**src/rtl/prom_boot_pkg.sv**
```systemverilog
// Shared types and constants for the framed PROM boot loader.
package prom_boot_pkg;

  typedef enum logic [2:0] {
    HUNT,
    LEN,
    LO,
    HI,
    CSUM,
    RUN,
    ERR
  } state_e;

  localparam logic [7:0] SYNC_BYTE = 8'hA5;

endpackage

```
**src/rtl/prom_boot_timeout.sv**
```systemverilog
// Inter-byte idle watchdog; built into prom_boot_ctrl only when PROM_BOOT_TIMEOUT_EN is defined.
module prom_boot_timeout
  import prom_boot_pkg::*;
#(
  parameter int unsigned CYCLES = 1024
) (
  input  logic clk,
  input  logic reset,
  input  logic clear_i,
  input  logic enable_i,
  output logic expired_o
);

  localparam int unsigned CW = $clog2(CYCLES + 1);
  localparam logic [CW-1:0] LOAD = CW'(CYCLES);

  logic [CW-1:0] cnt_q;

  // Down-counter reloads on clear; terminal count at zero.
  always_ff @(posedge clk) begin
    if (reset) begin
      cnt_q <= LOAD;
    end else if (clear_i) begin
      cnt_q <= LOAD;
    end else if (enable_i && (cnt_q != '0)) begin
      cnt_q <= cnt_q - CW'(1);
    end
  end

  assign expired_o = enable_i && !clear_i && (cnt_q == '0);

endmodule

```
**src/rtl/prom_boot_ctrl.sv**
```systemverilog
// Framed PROM loader (SYNC, LEN, LEN x {LO,HI}, CSUM) that holds the CPU in reset until a frame verifies.
// Optional inter-byte timeout: define PROM_BOOT_TIMEOUT_EN.
//  state | meaning
//  HUNT  | waiting for first SYNC after reset
//  LEN   | expecting word count
//  LO/HI | expecting low / high byte of current word
//  CSUM  | expecting XOR checksum
//  RUN   | frame verified, CPU released
//  ERR   | frame rejected, waiting for SYNC
module prom_boot_ctrl
  import prom_boot_pkg::*;
#(
  parameter  int unsigned ROM_WORDS      = 27,
  parameter  int unsigned TIMEOUT_CYCLES = 1024,
  localparam int unsigned AW             = (ROM_WORDS > 1) ? $clog2(ROM_WORDS) : 1
) (
  input  logic          clk,
  input  logic          reset,
  input  logic [7:0]    rx_data_i,
  input  logic          rx_ready_i,
  output logic          rx_ack_o,
  output logic          prom_we_o,
  output logic [AW-1:0] prom_addr_o,
  output logic [15:0]   prom_data_o,
  output logic          cpu_reset_o,
  output logic          loaded_o,
  output logic          error_o
);

  localparam logic [7:0] MAX_LEN = 8'(ROM_WORDS);

  state_e        state_q;
  logic [AW-1:0] addr_q;
  logic [AW-1:0] last_q;
  logic [7:0]    lo_q;
  logic [7:0]    csum_q;
  logic          we_q;
  logic [AW-1:0] paddr_q;
  logic [15:0]   pdata_q;
  logic          cpu_rst_q;
  logic          loaded_q;
  logic          error_q;

  logic is_sync;
  logic len_ok;
  logic tmo_expired;

  assign is_sync  = (rx_data_i == SYNC_BYTE);
  assign len_ok   = (rx_data_i != 8'd0) && (rx_data_i <= MAX_LEN);
  assign rx_ack_o = rx_ready_i;

`ifdef PROM_BOOT_TIMEOUT_EN
  logic mid_frame;
  assign mid_frame = (state_q == LEN) || (state_q == LO) ||
                     (state_q == HI)  || (state_q == CSUM);

  prom_boot_timeout #(
    .CYCLES(TIMEOUT_CYCLES)
  ) u_timeout (
    .clk      (clk),
    .reset    (reset),
    .clear_i  (rx_ready_i || !mid_frame),
    .enable_i (mid_frame),
    .expired_o(tmo_expired)
  );
`else
  assign tmo_expired = 1'b0;
`endif

  always_ff @(posedge clk) begin
    if (reset) begin
      state_q   <= HUNT;
      addr_q    <= '0;
      last_q    <= '0;
      lo_q      <= '0;
      csum_q    <= '0;
      we_q      <= 1'b0;
      paddr_q   <= '0;
      pdata_q   <= '0;
      cpu_rst_q <= 1'b1;
      loaded_q  <= 1'b0;
      error_q   <= 1'b0;
    end else begin
      we_q <= 1'b0;
      if (rx_ready_i) begin
        unique case (state_q)
          HUNT: begin
            if (is_sync) begin
              state_q <= LEN;
              error_q <= 1'b0;
              csum_q  <= '0;
            end
          end
          LEN: begin
            if (len_ok) begin
              state_q <= LO;
              // LEN <= ROM_WORDS, so LEN-1 always fits the address width.
              last_q  <= AW'(rx_data_i - 8'd1);
              addr_q  <= '0;
              csum_q  <= csum_q ^ rx_data_i;
            end else begin
              state_q <= ERR;
              error_q <= 1'b1;
            end
          end
          LO: begin
            lo_q    <= rx_data_i;
            csum_q  <= csum_q ^ rx_data_i;
            state_q <= HI;
          end
          HI: begin
            we_q    <= 1'b1;
            paddr_q <= addr_q;
            pdata_q <= {rx_data_i, lo_q};
            csum_q  <= csum_q ^ rx_data_i;
            if (addr_q == last_q) begin
              state_q <= CSUM;
            end else begin
              addr_q  <= addr_q + AW'(1);
              state_q <= LO;
            end
          end
          CSUM: begin
            if (rx_data_i == csum_q) begin
              state_q   <= RUN;
              cpu_rst_q <= 1'b0;
              loaded_q  <= 1'b1;
            end else begin
              state_q <= ERR;
              error_q <= 1'b1;
            end
          end
          RUN: begin
            if (is_sync) begin
              state_q   <= LEN;
              cpu_rst_q <= 1'b1;
              loaded_q  <= 1'b0;
              csum_q    <= '0;
            end
          end
          ERR: begin
            if (is_sync) begin
              state_q <= LEN;
              error_q <= 1'b0;
              csum_q  <= '0;
            end
          end
          default: state_q <= HUNT;
        endcase
      end else if (tmo_expired) begin
        state_q <= ERR;
        error_q <= 1'b1;
      end
    end
  end

  assign prom_we_o   = we_q;
  assign prom_addr_o = paddr_q;
  assign prom_data_o = pdata_q;
  assign cpu_reset_o = cpu_rst_q;
  assign loaded_o    = loaded_q;
  assign error_o     = error_q;

endmodule

```
**config.mk**
```make
export PLATFORM = asap7
export DESIGN_NAME = prom_boot_ctrl
export DESIGN_NICKNAME = d
export VERILOG_FILES = /design/src/rtl/prom_boot_pkg.sv /design/src/rtl/prom_boot_timeout.sv /design/src/rtl/prom_boot_ctrl.sv
export SDC_FILE = /design/constraint.sdc
export NUM_CORES = 1
export LEC_CHECK = 0
export ABC_AREA = 1
export BUFFER_PORTS_ARGS = -buffer_cell BUFx2_ASAP7_75t_R
export CAP_MARGIN = 20
export CELL_PAD_IN_SITES_DETAIL_PLACEMENT = 1
export CELL_PAD_IN_SITES_GLOBAL_PLACEMENT = 1
export CORE_AREA = 1 1 12 12.2
export CORNER = WC
export DETAILED_ROUTE_END_ITERATION = 12
export DIE_AREA = 0 0 13 13.2
export PLACE_DENSITY = 0.8
export SKIP_LAST_GASP = 1
export SYNTH_ARGS = -nofsm -noshare
export SYNTH_HDL_FRONTEND = slang
export SYNTH_SLANG_ARGS = --single-unit
```
**constraint.sdc**
```tcl
# times in ps, capacitances in fF
create_clock -name clk -period 340 [get_ports clk]
set_input_delay 0 -clock clk [delete_from_list [all_inputs] [get_ports clk]]
set_output_delay 0 -clock clk [all_outputs]
set_load 0.5 [all_outputs]
```
## Yosys cells after proc, flatten, opt, wreduce, memory -nomap -nowiden

Cells that the tools add are included.

- Multiplexer cells: 23
- Bitwise gates (word level): 2
- Add/subtract/negate cells: 2
- Reductions and logical operators: 19
- Multipliers: 0
- $lt $le $gt $ge: 1
- Equality and inequality tests: 17
- Shift operators: 0
- Divide/modulo/power cells: 0

Operators with widths:

| operator | number |
|---|---|
| 8-bit one-hot mux with 3 select lines | 1 |
| 8-bit two-way mux | 2 |
| 3-bit one-hot mux with 5 select lines | 1 |
| 3-bit two-way mux | 4 |
| 2-bit inequality test, second input constant | 6 |
| 4-bit AND reduction | 3 |
| 5-bit two-way mux | 2 |
| 5-bit one-hot mux with 2 select lines | 1 |
| 3-bit equality test, second input constant | 3 |
| 8-bit equality test | 1 |
| 8-bit equality test, second input constant | 1 |
| 8-bit by 5-bit <= comparator with 1-bit output, second input constant | 1 |
| 1-bit two-way mux | 8 |
| 8-bit nonzero test | 1 |
| 8-bit bitwise XOR | 1 |
| 3-bit by 2-bit equality test with 1-bit output, second input constant | 2 |
| 2-bit AND reduction | 3 |
| 3-bit nonzero test | 2 |
| 2-bit OR reduction | 3 |
| 5-bit by 1-bit adder with 5-bit output, second input constant | 1 |
| 5-bit equality test | 1 |
| 5-bit AND reduction | 1 |
| 5-bit by 1-bit subtractor with 5-bit output, second input constant | 1 |
| 2-bit by 1-bit inequality test with 1-bit output, second input constant | 2 |
| 10 further kinds | 12 |

- Memory bits (writable): 0
- Word-level logic and storage cells: 75
- Output and inout bits: 26
- Input bits: 11
- Memory bits (read-only): 0
- Bits in registers: 54
- Memories kept: 0
- Latch bits: 0

## Logic depth before layout (Yosys ltp)

Gate-level depths: netlist of run 1.

- Depth in word-level cells: 5
- Gate-level depth with buffers: 10

## Worst setup path before layout of run 1

Ideal clock, no wire load.

- Kind: flip-flop to flip-flop
- Start point: register state_q[2]
- End point: register state_q[2]
- Path buffers: 1
- Setup slack: -48.3 ps
- Data arrival time: 358.3 ps
- Clock period less this slack: 388.3 ps
- Cell stages (with the launch flop): 9
- Setup time: 30.0 ps
- Cells stage by stage: DFFHQNx1 -> INVx3 -> NAND2x2 -> AND3x1 -> AOI21x1 -> NAND2x2 -> BUFx6f -> NOR3x1 -> NOR2x1

- Longest elaborated chain between the ends: 4
- Elaborated cells between the ends (all ways): 12

RTL lines:

| item | line | source |
|---|---|---|
| from (decl) | prom_boot_ctrl.sv:32 | `state_e state_q;` |
| from (signal assigned) | prom_boot_ctrl.sv:72 | `state_q <= HUNT;` |
| from (signal assigned) | prom_boot_ctrl.sv:89 | `state_q <= LEN;` |
| from (signal assigned) | prom_boot_ctrl.sv:96 | `state_q <= LO;` |
| 3-bit equality test / 3-bit zero test (equally long branches) | prom_boot_ctrl.sv:86 | `unique case (state_q)` |
| 3-bit OR reduction (no source line) | -- |  |
| 3-bit one-hot mux with 5 select lines / 2-bit by 1-bit inequality test with 1-bit output (equally long branches) | -- |  |
| 3-bit two-way mux / 2-bit AND reduction (equally long branches) | -- |  |

Parallel ways exist; a longest one is shown, timed or not. The select of a mux whose other input is x is not followed.
A chain may end at the register's enable or synchronous reset.

## Worst setup path in the final report of run 1

- Start point: register state_q[2]
- End point: register addr_q[4]

- Longest elaborated chain between the ends: 3
- Elaborated cells between the ends (all ways): 7

RTL lines:

| item | line | source |
|---|---|---|
| 3-bit by 2-bit equality test with 1-bit output / 3-bit by 1-bit equality test with 1-bit output (equally long branches) | prom_boot_ctrl.sv:86 |  |
| 2-bit inequality test (no source line) / 2-bit nonzero test (equally long branches) | -- |  |
| 4-bit AND reduction (no source line) | -- |  |
| to (signal assigned) | prom_boot_ctrl.sv:119 | `addr_q <= addr_q + AW'(1);` |
| to (decl) | prom_boot_ctrl.sv:33 | `logic [AW-1:0] addr_q;` |

Parallel ways exist; a longest one is shown, timed or not.

==> out/metrics.csv, run 1 <==
stage,metric,value,unit
sta,Post-Route Skew,6.33,ps
global_routing,number of global-route vias before repair,3453,
final_layout,multi-input logic area,27.0,um^2
sta,RSZ-0062 raised after global routing,true,
min_path,worst min path class,in2reg,
placed_design,Placed Instance Area,55.0,um^2
worst_setup_path,CP max stage cell,DFFHQNx2,
routing,average via count per standard cell,6.09,
worst_setup_path,critical path capture point type,flop,
routing,Routed WL per cell,1.73,um
worst_setup_path,"slowest stage delay, CP",129,ps
synth,post-synthesis cell count,401,
cts,"CTS clk-pin slew, worst paths",48,ps
global_routing,GRT Total Usage,0.0712,
synth,Synth top area share,0.311,
synth,Seq cells post-synth,54,
sta,Slew Limit Headroom,0.423,
cts,clock buffer depth,2,
floorplanning,die width,13,um
power_and_ir_drop,Pint,325,uW
worst_setup_path,startpoint types,flop,
floorplanning,initial core utilization,0.418,
worst_setup_path,worst-path cell chain,AND3x4 -> INVx3 -> AOI21x1 -> BUFx3 -> AOI21x1 -> BUFx6f -> NAND3x2 -> AOI21x1,
synth,"top cells by area, synth","DFFHQNx1 31%, NAND2x1 8.5%, OA211x2 6.7%, BUFx6f 5.8%, NOR2x1 5.7%",
worst_setup_path,CP arrival,450,ps
synth,post-synthesis cell area,50.7,um^2
final_layout,ANT cells,0,
routing,DRT Pass-1 Iters,3,
synth,Synth area leader,DFFHQNx1,
power_and_ir_drop,power share of the clock group,0.191,
power_and_ir_drop,Seq pwr share,0.337,
sta,fin crit share,1.14,
cts,Clk Tree Root Cell,BUFx4,
sta,Max Freq,2.59,GHz
cts,Worst-Skew Late Latency,88,ps
power_and_ir_drop,combinational share of power,0.472,
placed_design,post-place setup slack,-47.4,ps
synth,simple-gate area share of the yosys netlist,0.266,
routing,Post-Route WL,969,um
final_layout,Post-Layout Cell Count,561,
worst_setup_path,critical path type,reg2reg,
power_and_ir_drop,leakage power,0.859,uW
sta,worst hold margin,1.77,ps
routing,# DRC,0,
final_layout,# fillers,842,
power_and_ir_drop,switch share,0.378,
routing,antenna-violating nets left,0,
sta,Final Worst Setup Slack,-46.5,ps
placed_design,RePlAce Congestion,0.526,
power_and_ir_drop,VDD IR max,0.00492,V
sta,Post-Route Setup TNS,-1670,ps
status,failing checks,setup timing,
floorplanning,row count,41,
routing,via count,3417,
synth,post-synthesis sequential area ratio,0.311,
worst_setup_path,Worst EP required,403,ps
synth,synth unique cells,33,
worst_setup_path,Worst Reg-to-Reg Cells,8,
sta,final hold violation count,0,
synth,compound-cell area share of the yosys netlist,0.185,
cts,Num CTS Buffers,5,
worst_setup_path,Reg-to-Reg Start,state_q[2],
final_layout,share of cells above drive strength 1,0.447,
floorplanning,Die ar.,172,um^2
synth,xor and xnor area share after synthesis,0.0569,
global_routing,global-route wire length before repair,1590,um
final_layout,"Design Area, Final",60.0,um^2
synth,Yosys warnings,1,
sta,Tmin final,387,ps
global_routing,"Remaining Overflow, GRT",0,
worst_setup_path,CP most frequent cell,AOI21x1,
placed_design,count of input and output buffers,36,
worst_setup_path,CP Capture Point,addr_q[4],
synth,syn_nets,412,
status,outcome,"finished, violations left",
floorplanning,die height,13.2,um
synth,"post-synthesis share of cell area spent on full adders, half adders and majority gates",0,
floorplanning,Core Region,121,um^2
cts,H-tree Lvls,2,
routing,Detailed Route Iter0 Violations,41,
final_layout,Area Growth Syn to Fin,18.3,%
floorplanning,Top Ports,37,
cts,CTS Sinks,54,
worst_setup_path,Setup crit start,state_q[2],
worst_setup_path,Crit path depth,8,
power_and_ir_drop,Pwr Density,8730,nW/um^2
final_layout,register area,15.8,um^2
global_routing,largest net degree at the start of global routing,32,
placed_design,DP Cell Count,526,
worst_setup_path,family with the most delay on the worst path,flip-flops,
sta,Least-Margin Pin Slew,185,ps
worst_setup_path,WP buf/inv,3,
worst_setup_path,Worst R2R End,addr_q[4],
cts,CTS tree,built,
run,max-cap viol count,0,
worst_setup_path,crit-path max FO,5,
final_layout,Final #Nets,489,
synth,largest family of logic cells by synthesized area,simple AND/OR/NAND/NOR gates,
sta,# setup viols final,46,
power_and_ir_drop,NetSw,198,uW
placed_design,post-DP HPWL,701,um
synth,syn avg cell area,0.126,um^2
worst_setup_path,Worst R2R Setup Slack,-47,ps
final_layout,"most common cell after layout, fill and taps aside",BUFx2,
final_layout,"commonest cells after routing, fill and taps aside","88 x BUFx2, 58 x INVx1, 53 x DFFHQNx1",
sta,Slew Limit Fails,0,
==> cell families after synthesis <==
logic type,after synthesis
AND/OR/NAND/NOR,129
buffers and inverters,117
AO/OA/AOI/OAI,83
flip-flops,54
XOR/XNOR,18
==> sequential cells by signal (all words and copies together) (netlist names) <==
signal / count
state_q: 3
addr_q: 5
prom_we_o: 1
error_o: 1
prom_data_o: 16
last_q: 5
cpu_reset_o: 1
prom_addr_o: 5
csum_q: 8
loaded_o: 1
lo_q: 8
==> cells in the mapped netlist <==
master and count:
NAND3x1 17, AND3x4 1, NOR3x1 3, INVx6 1
AND3x2 1, BUFx12f 4, XOR2x2 14, NAND2x2 6
DFFHQNx1 54, INVx8 1, BUFx6f 20, AO21x1 9
OR2x2 2, BUFx3 5, XNOR2x2 4, BUFx2 20
AND4x1 3, OA211x2 29, OAI21x1 20, BUFx4f 1
NOR2x1 33, INVx3 1, OR4x1 2, INVx2 3
AND3x1 5, OA21x2 2, AND2x2 3, NOR2x2 3
INVx1 60, NAND2x1 49, OR3x1 1, AOI21x1 23
INVx4 1
==> tightest hold or removal path, cell delays in order <==
cell,delay [ps]
BUFx2,19
BUFx2,35
INVx1,26
OAI21x1,23
AOI21x1,13
==> per-stage QoR <==
stage	util	power, uW
final	0.494	524
after global placement	0.453	402
after floorplan	-	355
after detailed placement	0.453	405
after CTS	0.488	520
after global routing	0.494	541
==> area by class of cell <==
| class | instances | area share |
|---|---|---|
| Clock inverter | 2 | 0.00705 |
| Sequential cell | 54 | 0.263 |
| Timing Repair Buffer | 119 | 0.169 |
| Inverter | 67 | 0.0547 |
| Tap cell | 82 | 0.0399 |
| Clock buffer | 6 | 0.0158 |
| Multi-Input combinational cell | 231 | 0.451 |
==> power by group through the flow <==
stage	registers (uW)	logic [uW]	clock network (uW)
after floorplan	183	172	0
after global placement	183	218	0
after detailed placement	184	221	0
after CTS	177	242	101
after global routing	178	258	105
final	177	247	100
==> repair_timing <==
action / 4_1_cts / 5_1_grt
pin swaps: 23 / 15
hold endpoints to repair: 12 / 0
setup buffers: 7 / 1
setup endpoints to repair: 48 / 54
hold buffers: 15 / 0
gates resized for setup: 19 / 11
cloned: 5 / 0
==> how the worst min path moves through the flow <==
stage	endpoint	slack [ps]	from	cells after the start
2_1_floorplan	state_q[2]	17	reset	2
3_3_place_gp	rx_ack_o	51	rx_ready_i	2
3_5_place_dp	rx_ack_o	51	rx_ready_i	2
4_1_cts	last_q[0]	0.2	rx_data_i[0]	5
5_1_grt	last_q[0]	2	rx_data_i[0]	5
6_report	last_q[0]	2	rx_data_i[0]	5
==> metal layers <==
metal / global-route usage / vias up / wire length, um
M7: 0 / - / 0
M2: 0.158 / 1887 / 393
M3: 0.152 / 118 / 494
M5: 0.0170 / 0 / 17
M6: 0 / 0 / 0
M1: - / 1390 / -
M4: 0.0177 / 22 / 63
(Power assumes the default switching activity.)
==> run 2: changes to the inputs <==
--- a/config.mk
+++ b/config.mk
@@ -14,7 +14,7 @@
 export CORNER = WC
 export DETAILED_ROUTE_END_ITERATION = 12
 export DIE_AREA = 0 0 13 13.2
-export PLACE_DENSITY = 0.8
+export PLACE_DENSITY = 0.87
 export SKIP_LAST_GASP = 1
 export SYNTH_ARGS = -nofsm -noshare
 export SYNTH_HDL_FRONTEND = slang
==> run 2 against run 1 <==
Net effect:
- global-route usage hardly changed
- critical path type unchanged
- sequential cell count unchanged
- routed wire length is 0.83% higher
- combinational power decreased by 4%
- maximum frequency decreased by 0.18%
- the run still ends with setup timing unresolved
- register-to-register slack barely moved
- first-iteration DRC count shrank 4.9%
- cell area shrank 2.9%
- die area stayed put
- largest cell class unchanged
- cell count shrank 1.8%
- via count shrank 3.6%
- worst setup slack lost 0.69 ps
==> out/metrics.csv, run 2 (same netlist as run 1, synthesis figures left out) <==
stage,metric,value,unit,change
status,outcome,"finished, violations left",,
status,failing checks,setup timing,,
power_and_ir_drop,VDD IR max,0.00394,V,-20%
global_routing,global-route wire length before repair,1580,um,-0.75%
routing,# DRC,0,,unchanged
final_layout,"commonest cells after routing, fill and taps aside","84 x BUFx2, 58 x INVx1, 53 x DFFHQNx1",,
global_routing,largest net degree at the start of global routing,35,,+9.4%
placed_design,post-place setup slack,-47.1,ps,+0.247 ps
cts,CTS Sinks,54,,unchanged
sta,Slew Limit Headroom,0.420,,-0.00258
sta,Least-Margin Pin Slew,185,ps,+0.825 ps
floorplanning,Core Region,121,um^2,unchanged
global_routing,grt M2 use,0.157,,-0.000523
sta,# setup viols final,48,,+4.3%
global_routing,grt peak-use layer,M2,,
global_routing,M4 GRT Util,0.0142,,-0.00354
final_layout,ANT cells,0,,unchanged
routing,antenna-violating nets left,0,,unchanged
global_routing,global-route track usage on M3,0.154,,+0.00157
placed_design,DP Cell Count,513,,-2.5%
global_routing,number of global-route vias before repair,3362,,-2.6%
final_layout,register area,15.8,um^2,unchanged
final_layout,Final #Nets,479,,-2.0%
routing,Detailed Route Iter0 Violations,39,,-4.9%
final_layout,max reg flops,16,,unchanged
final_layout,# fillers,819,,-2.7%
sta,Slew Limit Fails,0,,unchanged
cts,Clk Tree Root Cell,BUFx4,,
floorplanning,Die ar.,172,um^2,unchanged
final_layout,share of cells above drive strength 1,0.433,,-0.0139
floorplanning,Top Ports,37,,unchanged
run,max-cap viol count,0,,unchanged
placed_design,post-DP HPWL,702,um,+0.17%
cts,Num CTS Buffers,5,,unchanged
floorplanning,die height,13.2,um,unchanged
global_routing,GRT Total Usage,0.0712,,about the same
cts,Worst-Skew Late Latency,88,ps,about the same
cts,clock buffer depth,2,,unchanged
worst_setup_path,critical path type,reg2reg,,
routing,via count,3294,,-3.6%
sta,final hold violation count,0,,unchanged
worst_setup_path,crit-path max FO,5,,unchanged
min_path,worst min path class,in2reg,,
worst_setup_path,startpoint types,flop,,
final_layout,Area Growth Syn to Fin,14.9,%,
floorplanning,initial core utilization,0.418,,unchanged
cts,H-tree Lvls,2,,unchanged
power_and_ir_drop,Pwr Density,8500,nW/um^2,-2.7%
sta,fin crit share,1.14,,+0.00202
sta,Post-Route Skew,7.37,ps,+1.04 ps
placed_design,count of input and output buffers,36,,unchanged
final_layout,"most common cell after layout, fill and taps aside",BUFx2,,
global_routing,"Remaining Overflow, GRT",0,,unchanged
floorplanning,row count,41,,unchanged
sta,Final Worst Setup Slack,-47.2,ps,-0.686 ps
routing,DRT Pass-1 Iters,4,,+1
final_layout,Post-Layout Cell Count,551,,-1.8%
routing,average via count per standard cell,5.98,,-1.9%
sta,Max Freq,2.58,GHz,-0.18%
worst_setup_path,CP arrival,452,ps,+2 ps
sta,Tmin final,387,ps,+0.686 ps
final_layout,multi-input logic area,26.7,um^2,-1.2%
floorplanning,die width,13,um,unchanged
routing,Post-Route WL,977,um,+0.83%
routing,Routed WL per cell,1.77,um,+2.7%
cts,CTS tree,built,,
sta,RSZ-0062 raised after global routing,true,,
placed_design,RePlAce Congestion,0.521,,-0.89%
worst_setup_path,critical path capture point type,flop,,
power_and_ir_drop,leakage power,0.832,uW,-3.1%
worst_setup_path,Worst EP required,404,ps,about the same
cts,"CTS clk-pin slew, worst paths",49,ps,about the same
## run 2: cell type report
type,instances,share of cell area
Sequential cell,54,0.271
Clock inverter,1,0.00175
Inverter,67,0.0563
Tap cell,82,0.0411
Timing Repair Buffer,109,0.159
Clock buffer,7,0.0128
Multi-Input combinational cell,231,0.458
## run 2: routing by layer
layer / share of wire / wire length, um
M7: 0 / 0
M3: 0.53 / 519
M2: 0.38 / 369
M5: 0.027 / 26
M6: 0 / 0
M4: 0.062 / 61
## run 2: final timing paths
path / start / to / slack, ps / cells past startpoint
worst max-delay path: state_q[2] / csum_q[0] / -47 / 7
worst min-delay path: rx_data_i[5] / prom_data_o[13] / 2 / 3
worst max register to register: state_q[2] / csum_q[0] / -47 / 7
worst min register to register: error_o / error_o / 79 / 1
## run 2: repair_timing
action                                  CTS  global route
hold buffers                             12             0
resized for setup                        18            13
setup buffers                             9             5
endpoints found under the setup margin   50            52
hold endpoints to repair                 10             0
pin swaps                                14            12
cloned                                    4             1
## run 2: worst max-delay path, stage by stage (launching register included)
cell and delay, ps:
DFFHQNx2 128, NAND2x2 41, AND3x1 51, AOI21x1 29, NAND2x2 37, BUFx4f 41
OAI21x1 17, AOI21x1 17
## run 2: stage by stage
stage	setup TNS, ps	utilization	hold WS [ps]	area, um^2	total power, uW
2_1_floorplan	-1355	-	17.2	50.9	355
3_3_place_gp	-920	0.444	68.2	53.9	388
3_5_place_dp	-1120	0.444	68.0	53.9	392
4_1_cts	-1088	0.470	0.759	57.1	486
5_1_grt	-2015	0.480	0.497	58.2	511
6_report	-1554	0.480	1.69	58.2	495
## run 2: report_power, final
group / switching (uW) / total, uW / internal [uW]
Combinational: 135 / 238 / 102
Clock: 49.4 / 80.3 / 30.9
Sequential: 7.55 / 177 / 169
Total: 192 / 495 / 302
==> run 3: changes to the inputs <==
--- a/config.mk
+++ b/config.mk
@@ -15,6 +15,7 @@
 export DETAILED_ROUTE_END_ITERATION = 12
 export DIE_AREA = 0 0 13 13.2
 export PLACE_DENSITY = 0.87
+export REMOVE_ABC_BUFFERS = 1
 export SKIP_LAST_GASP = 1
 export SYNTH_ARGS = -nofsm -noshare
 export SYNTH_HDL_FRONTEND = slang
==> run 3 against run 2 <==
Net effect:
- sequential share of layout area is 0.90 points lower
- largest cell class unchanged
- combinational power is 11% higher
- via count is 5.8% higher
- critical path type unchanged
- power is 5.0% higher
- the run still ends with setup timing unresolved
- sequential cell count stayed put
- clock power is 1% lower
- first-iteration DRC count is 33% higher
- cell count is 3.1% higher
- critical endpoint is now csum_q[7]
- cell area is 3.4% higher
==> out/metrics.csv, run 3 (same netlist as run 1, synthesis figures left out) <==
stage,metric,value,unit,change
cts,Worst-Skew Late Latency,89,ps,about the same
cts,CTS tree,built,,
placed_design,post-place setup slack,-63.3,ps,-16.2 ps
min_path,worst min path class,in2reg,,
sta,worst hold margin,5.45,ps,+3.76 ps
run,max-cap viol count,0,,unchanged
sta,Slew Limit Headroom,0.579,,+0.159
worst_setup_path,Worst EP required,404,ps,about the same
final_layout,fin util,0.496,,+0.0161
final_layout,Area Growth Syn to Fin,18.7,%,
sta,Least-Margin Pin Slew,135,ps,-50.8 ps
final_layout,max reg flops,16,,unchanged
final_layout,# fillers,832,,+1.6%
placed_design,RePlAce Congestion,0.522,,+0.23%
cts,CTS Sinks,54,,unchanged
final_layout,register area,15.7,um^2,about the same
min_path,min-delay src,rx_data_i[3],,
power_and_ir_drop,VDD IR max,0.00316,V,-20%
routing,DRT Pass-1 Iters,4,,unchanged
worst_setup_path,Worst Reg-to-Reg Cells,8,,+1
sta,Post-Route Skew,6.24,ps,-1.12 ps
sta,Final Worst Setup Slack,-54.8,ps,-7.58 ps
sta,Post-Route Setup TNS,-2144,ps,-590 ps
final_layout,Post-Layout Cell Count,568,,+3.1%
final_layout,multi-input logic area,27.1,um^2,+1.4%
routing,antenna-violating nets left,0,,unchanged
global_routing,GRT Total Usage,0.0762,,+0.00497
floorplanning,die width,13,um,unchanged
routing,# DRC,0,,unchanged
placed_design,DP Cell Count,518,,+0.97%
routing,Detailed Route Iter0 Violations,52,,+33%
final_layout,share of cells above drive strength 1,0.457,,+0.0240
floorplanning,initial core utilization,0.418,,unchanged
min_path,worst hold stages,3,,unchanged
worst_setup_path,crit-path max FO,8,,+3
sta,RSZ-0062 raised after global routing,true,,
final_layout,"commonest cells after routing, fill and taps aside","88 x BUFx2, 58 x INVx1, 54 x DFFHQNx1",,
sta,# setup viols final,48,,unchanged
floorplanning,Top Ports,37,,unchanged
floorplanning,row count,41,,unchanged
global_routing,"Remaining Overflow, GRT",0,,unchanged
worst_setup_path,Worst R2R End,csum_q[7],,
sta,Max Freq,2.53,GHz,-1.9%
floorplanning,Core Region,121,um^2,unchanged
sta,fin crit share,1.16,,+0.0223
worst_setup_path,critical path type,reg2reg,,
floorplanning,Die ar.,172,um^2,unchanged
worst_setup_path,Reg-to-Reg Start,state_q[2],,
cts,H-tree Lvls,2,,unchanged
global_routing,number of global-route vias before repair,3487,,+3.7%
status,outcome,"finished, violations left",,
routing,Routed WL per cell,1.90,um,+7.0%
worst_setup_path,critical path capture point type,flop,,
worst_setup_path,CP arrival,459,ps,+7 ps
final_layout,Final #Nets,496,,+3.5%
status,failing checks,setup timing,,
final_layout,ANT cells,0,,unchanged
sta,Tmin final,395,ps,+7.58 ps
global_routing,global-route wire length before repair,1690,um,+6.7%
sta,final hold violation count,0,,unchanged
power_and_ir_drop,leakage power,0.876,uW,+5.3%
power_and_ir_drop,Pwr Density,8640,nW/um^2,+1.6%
worst_setup_path,Worst R2R Setup Slack,-55,ps,-8 ps
cts,clock buffer depth,2,,unchanged
sta,Slew Limit Fails,0,,unchanged
cts,"CTS clk-pin slew, worst paths",49,ps,about the same
cts,Num CTS Buffers,5,,unchanged
final_layout,"most common cell after layout, fill and taps aside",BUFx2,,
worst_setup_path,startpoint types,flop,,
routing,via count,3486,,+5.8%
cts,Clk Tree Root Cell,BUFx4,,
placed_design,count of input and output buffers,36,,unchanged
routing,Post-Route WL,1080,um,+10%
floorplanning,die height,13.2,um,unchanged
global_routing,largest net degree at the start of global routing,35,,unchanged
routing,average via count per standard cell,6.14,,+2.7%
min_path,Worst Hold End,prom_data_o[11],,
placed_design,post-DP HPWL,678,um,-3.5%
==> run 3: worst max-delay path, stage by stage (launching register included) <==
cell and delay (ps):
DFFHQNx1 111, BUFx3 41, NOR2x1 19, BUFx2 36, AO21x1 40, NOR2x2 33, BUFx6f 45, NAND3x1 21
AOI21x1 21
==> run 3: repair_timing <==
item	CTS	global route
hold buffers	16	0
setup buffers	13	8
resized for setup	26	18
endpoints found under the setup margin	53	54
gates cloned	5	1
pin swaps	22	18
endpoints found under the hold margin	27	0
==> run 3: layout make-up <==
class | count | share of cell area
Clock buffer | 6 | 0.0104
Clock inverter | 2 | 0.00654
Inverter | 67 | 0.0543
Multi-Input combinational cell | 232 | 0.450
Sequential cell | 54 | 0.262
Tap cell | 82 | 0.0397
Timing Repair Buffer | 125 | 0.178
==> run 3: power breakdown <==
group	internal, uW	total, uW	switching (uW)
clock network	28.1	79.5	51.4
registers	169	175	6.58
logic	121	265	143
total	318	520	201
==> run 3: how the worst max path moves through the flow <==
stage               start        endpoint  depth (start not counted)
2_1_floorplan  state_q[1]  prom_addr_o[0]                          5
3_3_place_gp   state_q[2]      state_q[2]                          8
3_5_place_dp   state_q[2]      state_q[2]                          8
4_1_cts        state_q[2]       csum_q[7]                          8
5_1_grt        state_q[2]       csum_q[7]                          8
6_report       state_q[2]       csum_q[7]                          8
==> run 3: metrics by stage <==
stage | power, uW | area (um^2)
2_1_floorplan | 324 | 44.7
3_3_place_gp | 393 | 54.3
3_5_place_dp | 397 | 54.3
4_1_cts | 502 | 58.9
5_1_grt | 535 | 60.2
6_report | 520 | 60.2
==> run 3: routing by layer <==
layer | track usage | vias up | share of wire | wire length [um]
M5 | 0.0200 | 0 | 0.023 | 25
M3 | 0.170 | 142 | 0.54 | 584
M2 | 0.162 | 1911 | 0.37 | 396
M7 | 0 | - | 0 | 0
M6 | 0 | 0 | 0 | 0
M4 | 0.0149 | 27 | 0.065 | 70
M1 | - | 1406 | - | -
